File: src/rtl/wave_logic_unit_pkg.sv
// Shared constants for the wave generator: semitone period ROM and height-path scaling.
package wave_pkg;

    localparam int          NUM_FREQ      = 25;
    localparam logic [4:0]  NO_WAVE_ID    = 5'd31;
    localparam logic [9:0]  WAVE_BASELINE = 10'd384;
    localparam int          WAVE_AMP      = 128;
    localparam int          C_FREQ_SHIFT  = 18;

    // round(1024 * 2^(-n/12)), n = 0..24
    localparam logic [10:0] PERIOD_ROM [NUM_FREQ] = '{
        11'd1024, 11'd967, 11'd912, 11'd861, 11'd813, 11'd767, 11'd724, 11'd683,
        11'd645,  11'd609, 11'd575, 11'd542, 11'd512, 11'd483, 11'd456, 11'd431,
        11'd406,  11'd384, 11'd362, 11'd342, 11'd323, 11'd304, 11'd287, 11'd271,
        11'd256
    };

    typedef enum logic [1:0] {
        IDLE,
        DIVIDE,
        COMMIT
    } wave_state_t;

    function automatic logic [10:0] period_of(input logic [4:0] id);
        return (id < 5'(NUM_FREQ)) ? PERIOD_ROM[id] : 11'd1024;
    endfunction

endpackage

File: src/rtl/wave_logic_unit_if.sv
// Request/response bundle between the physics blender (master) and one wave channel (slave).
interface wave_logic_unit_if;

    logic [4:0]  freq_id;
    logic        new_f;
    logic [9:0]  index;
    logic [9:0]  wave_height;
    logic [10:0] period;
    logic [10:0] c_freq;
    logic        wave_ready;

    modport master (
        output freq_id, new_f, index,
        input  wave_height, period, c_freq, wave_ready
    );

    modport slave (
        input  freq_id, new_f, index,
        output wave_height, period, c_freq, wave_ready
    );

endinterface

File: src/rtl/wave_logic_unit_sine_rom.sv
// Quarter-wave sine table with quadrant folding; 1-cycle registered signed output.
// No backpressure: accepts a new phase every cycle.
module sine_rom
    import wave_pkg::*;
(
    input  logic              clock,
    input  logic              reset,
    input  logic [9:0]        i_phase,
    output logic signed [8:0] o_s
);

    localparam longint PI_Q30 = 64'sd3373259426;

    // Elaboration-time round(WAVE_AMP * sin(pi*j/512)) via Q30 Taylor series.
    function automatic int q_value(input int j);
        longint x;
        longint x2;
        longint term;
        longint acc;
        x    = (PI_Q30 * longint'(j)) / 512;
        x2   = (x * x) >>> 30;
        term = x;
        acc  = x;
        for (int k = 1; k <= 8; k++) begin
            term = -((term * x2) >>> 30) / longint'((2 * k) * (2 * k + 1));
            acc  = acc + term;
        end
        return int'((acc * WAVE_AMP + (64'sd1 <<< 29)) >>> 30);
    endfunction

    logic [7:0] w_qtab [257];

    for (genvar g = 0; g < 257; g++) begin : g_qtab
        localparam int QV = q_value(g);
        assign w_qtab[g] = 8'(QV);
    end

    logic [7:0]        w_j;
    logic [8:0]        w_idx;
    logic [7:0]        w_mag;
    logic signed [8:0] w_mag_s;
    logic signed [8:0] r_s;

    assign w_j     = i_phase[7:0];
    assign w_idx   = i_phase[8] ? (9'd256 - {1'b0, w_j}) : {1'b0, w_j};
    assign w_mag   = w_qtab[w_idx];
    assign w_mag_s = $signed({1'b0, w_mag});

    always_ff @(posedge clock) begin
        if (reset) begin
            r_s <= '0;
        end else begin
            r_s <= i_phase[9] ? -w_mag_s : w_mag_s;
        end
    end

    assign o_s = r_s;

endmodule

File: src/rtl/wave_logic_unit.sv
// Per-channel wave generator: period/c_freq load commits 21 cycles after new_f; height 2 cycles after index.
// No backpressure: one index per cycle; a new_f while dividing restarts the load.
module wave_logic_unit
    import wave_pkg::*;
(
    input  logic             clock,
    input  logic             reset,
    wave_logic_unit_if.slave bus
);

    localparam logic [4:0]  DIV_STEPS = 5'(C_FREQ_SHIFT + 1);
    localparam logic [18:0] DIV_BASE  = 19'(1) << C_FREQ_SHIFT;

    wave_state_t       r_state;
    logic [4:0]        r_pend_id;
    logic [4:0]        r_cnt;
    logic [10:0]       r_den;
    logic [18:0]       r_num;
    logic [10:0]       r_rem;
    logic [10:0]       r_quo;
    logic [4:0]        r_cur_id;
    logic [10:0]       r_period;
    logic [10:0]       r_cfreq;
    logic              r_ready;
    logic [9:0]        r_phase;
    logic              r_nowave_p1;
    logic              r_nowave_p2;

    logic [10:0]       w_pend_period;
    logic [11:0]       w_trial;
    logic              w_fits;
    logic [20:0]       w_prod;
    logic [9:0]        w_phase;
    logic signed [8:0] w_s;

    assign w_pend_period = period_of(r_pend_id);
    assign w_trial       = {r_rem, r_num[18]};
    assign w_fits        = w_trial >= {1'b0, r_den};

    // Quotient never exceeds 11 bits, so the upper quotient bits are dropped as they shift out.
    always_ff @(posedge clock) begin
        if (reset) begin
            r_state   <= IDLE;
            r_pend_id <= NO_WAVE_ID;
            r_cnt     <= '0;
            r_den     <= 11'd1024;
            r_num     <= '0;
            r_rem     <= '0;
            r_quo     <= '0;
            r_cur_id  <= NO_WAVE_ID;
            r_period  <= 11'd1024;
            r_cfreq   <= 11'd256;
            r_ready   <= 1'b0;
        end else begin
            r_ready <= 1'b0;
            case (r_state)
                IDLE: begin
                    r_cnt <= '0;
                end
                DIVIDE: begin
                    if (r_cnt == 5'd0) begin
                        // First DIVIDE cycle fetches the period for the latched id.
                        r_den <= w_pend_period;
                        r_num <= DIV_BASE + 19'(w_pend_period >> 1);
                        r_rem <= '0;
                        r_quo <= '0;
                    end else begin
                        r_rem <= w_fits ? 11'(w_trial - {1'b0, r_den}) : w_trial[10:0];
                        r_num <= {r_num[17:0], 1'b0};
                        r_quo <= {r_quo[9:0], w_fits};
                    end
                    r_cnt <= r_cnt + 5'd1;
                    if (r_cnt == DIV_STEPS) begin
                        r_state <= COMMIT;
                    end
                end
                COMMIT: begin
                    r_cur_id <= r_pend_id;
                    r_period <= r_den;
                    r_cfreq  <= r_quo;
                    r_ready  <= 1'b1;
                    r_state  <= IDLE;
                end
                default: r_state <= IDLE;
            endcase
            // A request always wins over the divider, but a commit in this cycle still lands.
            if (bus.new_f) begin
                r_pend_id <= bus.freq_id;
                r_cnt     <= '0;
                r_state   <= DIVIDE;
            end
        end
    end

    assign w_prod  = 21'(bus.index) * 21'(r_cfreq);
    assign w_phase = 10'(w_prod >> 8);

    always_ff @(posedge clock) begin
        if (reset) begin
            r_phase     <= '0;
            r_nowave_p1 <= 1'b1;
            r_nowave_p2 <= 1'b1;
        end else begin
            r_phase     <= w_phase;
            r_nowave_p1 <= (r_cur_id >= 5'(NUM_FREQ));
            r_nowave_p2 <= r_nowave_p1;
        end
    end

    sine_rom u_sine_rom (
        .clock   (clock),
        .reset   (reset),
        .i_phase (r_phase),
        .o_s     (w_s)
    );

    assign bus.wave_height = r_nowave_p2 ? WAVE_BASELINE : (WAVE_BASELINE - {w_s[8], w_s});
    assign bus.period      = r_period;
    assign bus.c_freq      = r_cfreq;
    assign bus.wave_ready  = r_ready;

endmodule

File: src/flat_wrapper.sv
// flat-port wrapper written by rule: the top's interface ports become plain ports
module wave_logic_unit_flat import wave_pkg::*;
  (clock, reset, bus_freq_id, bus_new_f, bus_index, bus_wave_height, bus_period, bus_c_freq, bus_wave_ready);
  wave_logic_unit_if bus_i ();
  input  logic clock;
  input  logic reset;
  input wire logic [$bits(bus_i.freq_id)-1:0] bus_freq_id;
  input wire logic [$bits(bus_i.new_f)-1:0] bus_new_f;
  input wire logic [$bits(bus_i.index)-1:0] bus_index;
  output wire logic [$bits(bus_i.wave_height)-1:0] bus_wave_height;
  output wire logic [$bits(bus_i.period)-1:0] bus_period;
  output wire logic [$bits(bus_i.c_freq)-1:0] bus_c_freq;
  output wire logic [$bits(bus_i.wave_ready)-1:0] bus_wave_ready;
  assign bus_i.freq_id = bus_freq_id;
  assign bus_i.new_f = bus_new_f;
  assign bus_i.index = bus_index;
  assign bus_wave_height = bus_i.wave_height;
  assign bus_period = bus_i.period;
  assign bus_c_freq = bus_i.c_freq;
  assign bus_wave_ready = bus_i.wave_ready;
  wave_logic_unit u_core (.clock(clock), .reset(reset), .bus(bus_i));
endmodule
File: config.mk
export PLATFORM = ihp-sg13g2
export DESIGN_NAME = wave_logic_unit_flat
export DESIGN_NICKNAME = d
export VERILOG_FILES = /design/src/rtl/wave_logic_unit_pkg.sv /design/src/rtl/wave_logic_unit_if.sv /design/src/rtl/wave_logic_unit_sine_rom.sv /design/src/rtl/wave_logic_unit.sv /design/src/flat_wrapper.sv
export SDC_FILE = /design/constraint.sdc
export NUM_CORES = 1
export LEC_CHECK = 0
export ABC_AREA = 1
export BUFFER_PORTS_ARGS = -buffer_cell sg13g2_buf_2
export CORE_MARGIN = 25
export CORE_UTILIZATION = 54
export DETAILED_ROUTE_END_ITERATION = 8
export PLACE_DENSITY_LB_ADDON = 0.15
export SYNTH_ARGS = -nofsm -noshare
export SYNTH_HDL_FRONTEND = slang
export SYNTH_SLANG_ARGS = --single-unit
File: constraint.sdc
create_clock -name clock -period 4 [get_ports clock]
set_input_delay 1.2 -clock clock [delete_from_list [all_inputs] [get_ports clock]]
set_output_delay 1.2 -clock clock [all_outputs]
set_load 0.02 [all_outputs]
==> results of run 1 <==
## cell type report
class	instances	share of cell area, %
Multi-Input combinational cell	1220	53.05
Sequential cell	113	25.95
Clock buffer	49	7.051
Inverter	190	4.942
Timing Repair Buffer	128	4.780
Tie cell	113	3.845
Clock inverter	15	0.3828
## cells in the mapped netlist
cell	count
xor2_1	48
nor3_1	19
xnor2_1	85
a22oi_1	41
o21ai_1	95
inv_1	179
nand2_1	320
or2_1	3
nor2b_1	31
nand2b_2	6
nor2_2	6
nand4_1	4
and3_1	1
buf_8	17
buf_16	1
buf_1	44
buf_2	7
dfrbpq_1	113
nand2b_1	38
buf_4	1
a21o_1	23
nand2_2	53
nor2_1	151
a221oi_1	6
a21oi_1	154
nand3_1	110
and2_1	14
or2_2	2
nor4_1	2
tiehi	1
a21oi_2	1
inv_2	11
nor2b_2	2
nand3b_1	5
## registers in the layout, summed over array words and instances, names as in the netlist
| register | count |
|---|---|
| u_core.bus.c_freq | 11 |
| u_core.bus.period | 11 |
| u_core.bus.wave_ready | 1 |
| u_core.r_cnt | 5 |
| u_core.r_cur_id | 5 |
| u_core.r_den | 11 |
| u_core.r_nowave_p1 | 1 |
| u_core.r_nowave_p2 | 1 |
| u_core.r_num | 19 |
| u_core.r_pend_id | 5 |
| u_core.r_phase | 10 |
| u_core.r_quo | 11 |
| u_core.r_rem | 11 |
| u_core.r_state | 2 |
| u_core.u_sine_rom.o_s | 9 |
## per-stage QoR
step                area (um2)  utilization [%]  instances  setup slack (ps)
floorplan                19570                -       1706             651.9
global placement         19750            58.59       1764             266.5
detailed placement       19750            58.59       1764             126.3
CTS                      21330            63.29       1828             506.6
global route             21330            63.29       1828             164.8
finish                   21330            63.29       1828             487.5
## where the power goes
| part | total [W] | switching, W | internal, W |
|---|---|---|---|
| combinational | 0.000359 | 0.000237 | 0.000122 |
| sequential | 0.00157 | 0.0000148 | 0.00155 |
| clock | 0.00165 | 0.000460 | 0.00119 |
## per-layer routing
layer | global-route usage [%] | vias to the layer above | wire length [um] | part of all wire (%)
Metal5 | 0 | - | 0 | 0
Metal1 | - | 5535 | - | -
Metal4 | 0.1889 | 0 | 1217 | 3.5
Metal2 | 21.90 | 4360 | 19420 | 56
Metal3 | 12.52 | 244 | 13890 | 40
## cell families after synthesis
family,count (synthesis)
DFF,113
xor gates and xnor gates,133
buffers and inverters,260
and+or+nand+nor,767
other,1
AOI/OAI and AO/OA,320
## final timing paths
kind,start,to,slack [ps],cells after the start
setup / recovery,bus_index[2],u_core.r_phase[9],490,30
setup reg to reg,u_core.bus.c_freq[5],u_core.r_phase[9],1130,29
hold / removal,u_core.r_nowave_p1,u_core.r_nowave_p2,270,1
hold reg to reg,u_core.r_nowave_p1,u_core.r_nowave_p2,270,1
==> impl_results.md, run 1 <==
- Filler cells: 1901
- Compound-Gate Fraction of Synth Area: 16.51%
- Sink Count: 113
- Final hold slack: 265.7 ps
- Area of the multi-input gates: 11320 um2
- Reg clk slew, reported paths: 20 ps
- Tap cells: 0
- Maximum number of pins on one net before global-route repair: 17
- Worst-Skew Late Latency: 370 ps
- Final Slew Violations: 0
- Final period util: 87.81%
- Clock root cell: buf_8
- # setup viols final: 0
- Worst relative slew slack: 84.73%
- Main combinational cell family by area after synthesis: simple AND/OR/NAND/NOR gates
- Setup crit end kind: flip-flop
- Initial Util: 55.65%
- Critical path arrival: 3770 ps
- Vias/cell: 5.546
- Final Hold Vio Count: 0
- IR drop worst, VDD: 5.270 mV
- Number of global-route vias before repair: 10060
- Max-cap violations: 0
- Clk_skew: 13.15 ps
- Crit Path Max Fanout: 7
- Vias: 10140
- Global-route wire length before repair: 57.90 mm
- Synthesis Warnings: 1
- Unrepaired setup endpoints after global routing: no
- Die height: 236.4 um
- Fmax: 284.7 MHz
- Antenna violations before repair: 0
- Post-Syn Area: 18760 um2
- Critical path type: in2reg
- CTS buffer count: 49
- WL final: 34.52 mm
- Clock Path Buffers: 3
- Req. time, crit path: 4250 ps
- CTS H-tree depth: 5
- Commonest non-fill, non-tap cell in the layout: nand2_1
- Ant diodes: 0
- Top-area cell type share of the netlist area: 29.51%
- Hold_buf cts: 0
- Setup TNS: 0 ps
- TritonCTS clock tree: built
- Row count: 48
- Slowest CP cell: nand3_1
- First-pass DRT Iterations: 5
- Most frequent cells in the layout: nand2_1, inv_1, a21oi_1
- CORE AREA: 33700 um2
- Post-synthesis mux area share: 0%
- DIE AREA: 55870 um2
- DRC viols: 0
- Gr ovfl total: 0
- Die span in x: 236.4 um
- Post-DP HPWL: 27.61 mm
- Yosys top cell by area: dfrbpq_1
- Wire per inst: 18.89 um
- Cell mode on critical path: nand3_1
- Unique masters post-synth: 34
- Clock period minus worst slack: 3512 ps
- Largest delay share family, worst path: simple AND/OR/NAND/NOR gates
- PD cells: 168.0 nW/um2
- Yosys reg bits: 113
- CP max stage delay: 200 ps
- Avg Inst Size Synth: 11.77 um2
- Outcome: complete, but fails checks
- Setup bufs post-CTS: 0
- Antenna viol nets, final: 0
- Slew @ Worst Pin: 382.8 ps
- Cells after Synth: 1594
- Design Power: 0.003583 W
- Seq/Total Area, Yosys: 29.51%
- Xor and xnor area share after synthesis: 10.29%
- Share of layout cells above drive strength 1: 9.847%
- Total GRT Usage: 8.402%
- Gp weighted congestion: 0.4899
- Seq. cell area: 5536 um2
- Startpoint Class: primary input
- Max-fanout violation count: 1
- Layout Nets: 1833
- Hold/Removal Path Class: reg2reg
- Simple-gate share of the synthesized area: 33.52%
- Failing checks: max-fanout violations
- Leak Pwr: 866.7 nW
- DR iter-0 viols: 483
- IO Count: 51
- WP buf/inv: 5
- Area growth syn-to-layout: 13.73%
- Top cells by area, synth: dfrbpq_1, nand2_1, a21oi_1, xnor2_1, nor2_1
- Cts repair resizes: 0
- Port Buffer Count: 50
No activity file was read; power rests on OpenSTA's default activity.
==> inputs of run 2 (changes only) <==
--- a/config.mk
+++ b/config.mk
@@ -8,7 +8,7 @@
 export ABC_AREA = 1
 export BUFFER_PORTS_ARGS = -buffer_cell sg13g2_buf_2
 export CORE_MARGIN = 25
-export CORE_UTILIZATION = 54
+export CORE_UTILIZATION = 60
 export DETAILED_ROUTE_END_ITERATION = 8
 export PLACE_DENSITY_LB_ADDON = 0.15
 export SYNTH_ARGS = -nofsm -noshare
==> run 2 against run 1 <==
Compared with the run above: the run still ends with max-fanout violations unresolved; routed wire length about the same; final area about the same; via count increased by 1.2%; maximum frequency decreased by 0.31%; global-route usage increased by 0.74 points; core utilization increased by 6.3 points; flip-flop and latch count unchanged; power about the same; clock power about the same; non-clock buffer count decreased by 1; die area decreased by 7.9%; combinational power about the same.
==> impl_results.md, run 2 (synthesized netlist as in run 1, its figures left out) <==
- Clock period minus worst slack: 3523 ps
- Leak Pwr: 683.1 nW
- Combinational power share: 10.0%
- Vias: 10260
- Share of layout cells above drive strength 1: 9.852%
- DR iter-0 viols: 481
- Port Buffer Count: 50
- Reg clk slew, reported paths: 20 ps
- Gp weighted congestion: 0.4938
- Number of global-route vias before repair: 10200
- Slew @ Worst Pin: 416.6 ps
- Most frequent cells in the layout: nand2_1, inv_1, a21oi_1
- Largest delay share family, worst path: simple AND/OR/NAND/NOR gates
- Max-fanout violation count: 1
- Sink Count: 113
- Global-route wire length before repair: 58.43 mm
- Die height: 226.8 um
- DP Cell Count: 1763
- Clk_skew: 7.662 ps
- WP buf/inv: 3
- Failing checks: max-fanout violations
- Setup crit end kind: flip-flop
- Setup bufs post-CTS: 0
- Initial Util: 61.24%
- Final period util: 88.09%
- Antenna violations before repair: 0
- IR drop worst, VDD: 4.586 mV
- CORE AREA: 30630 um2
- Fmax: 283.8 MHz
- Final Slew Violations: 0
- CTS H-tree depth: 5
- Sw Ratio: 19.83%
- Clock share of power: 46.1%
- Design Power: 0.003581 W
- Total GRT Usage: 9.139%
- Stages on worst setup path: 29
- Setup TNS: 0 ps
- Wire length on Metal3: 13.57 mm
- Final Hold Vio Count: 0
- Cts repair resizes: 0
- Utilization after layout: 69.62%
- Req. time, crit path: 4250 ps
- WL final: 34.52 mm
- Metal2 Wirelength: 19.63 mm
- Crit Path Max Fanout: 6
- CP max stage delay: 170 ps
- Area of the multi-input gates: 11320 um2
- PD cells: 167.9 nW/um2
- # setup viols final: 0
- First-pass DRT Iterations: 4
- Sequential share of power: 43.8%
- Register-to-Register Path Depth: 29
- Hold Path Cell Cnt: 1
- Critical path type: in2reg
- TritonCTS clock tree: built
- Outcome: complete, but fails checks
- Worst-Skew Late Latency: 370 ps
- Ant diodes: 0
- Worst relative slew slack: 83.39%
- Maximum number of pins on one net before global-route repair: 17
- Routed wl Metal4: 1.311 mm
- Largest register by flop count: u_core.r_num
- Layout Nets: 1832
- Seq. cell area: 5536 um2
- Max-cap violations: 0
- Startpoint Class: primary input
- Filler cells: 1632
- Unrepaired setup endpoints after global routing: no
- Switching pwr: 0.0007101 W
- Die span in x: 226.8 um
- Wire per inst: 18.89 um
- Antenna viol nets, final: 0
- Hold_buf cts: 0
- Row count: 46
- Commonest non-fill, non-tap cell in the layout: nand2_1
- Tap cells: 0
- Final Non-Filler Cells: 1827
- Critical path arrival: 3780 ps
- Gr ovfl total: 0
- Clock Path Buffers: 3
- Max FFs per register: 19
- Clock root cell: buf_8
- DRC viols: 0
- Post-DP HPWL: 27.41 mm
- IO Count: 51
- DIE AREA: 51440 um2
- Hold/Removal Path Class: reg2reg
- CTS buffer count: 49
- Slowest CP cell: buf_1
- Cell-internal power: 0.002870 W
- Vias/cell: 5.615
- Area growth syn-to-layout: 13.69%
## run 2: cell count changes in the layout (fill, tap and decap cells not counted), sizes merged
cell | before | now
buf | 177 | 176
## run 2: metrics by stage
| step | setup slack [ps] | instance area (um2) | hold WS (ps) |
|---|---|---|---|
| finish | 476.5 | 21320 | 281.2 |
| floorplan | 651.9 | 19570 | 252.6 |
| detailed placement | 126.4 | 19740 | 279.3 |
| global placement | 309.8 | 19740 | 276.9 |
| CTS | 511.1 | 21320 | 286.3 |
| global route | 178.2 | 21320 | 281.7 |
## run 2: worst register-to-register path: cells and delay by family (launching register included)
family | cells | stage delay, ps
DFF | 1 | 220
xor gates and xnor gates | 1 | 100
buffers and inverters | 5 | 540
and+or+nand+nor | 23 | 1980
## run 2: worst paths after layout
check / start / end / slack (ps)
worst max register to register: u_core.bus.c_freq[3] / u_core.r_phase[9] / 1060
worst min register to register: u_core.r_nowave_p1 / u_core.r_nowave_p2 / 280
worst min-delay path: u_core.r_nowave_p1 / u_core.r_nowave_p2 / 280
worst max-delay path: bus_index[3] / u_core.r_phase[9] / 480
## run 2: area by class of cell
type | instances | area share [%]
inverters | 190 | 4.943
clock buffers | 49 | 7.054
repair buffers | 127 | 4.748
flip-flops and latches | 113 | 25.96
multi-input cells | 1220 | 53.07
clock inverters | 15 | 0.3829
tie cells | 113 | 3.846
## run 2: layer usage
| layer | track usage, % | up-vias | share of wire [%] |
|---|---|---|---|
| Metal5 | 0 | - | 0 |
| Metal1 | - | 5525 | - |
| Metal4 | 0.1107 | 0 | 3.8 |
| Metal2 | 24.59 | 4472 | 57 |
| Metal3 | 13.12 | 261 | 39 |
## run 2: power groups by stage
stage          registers [W]  logic [W]  clock network (W)
5_1_grt              0.00157   0.000404            0.00172
6_report             0.00157   0.000359            0.00165
3_3_place_gp         0.00158   0.000343                  0
4_1_cts              0.00157   0.000352            0.00167
3_5_place_dp         0.00158   0.000349                  0
2_1_floorplan        0.00157   0.000286                  0
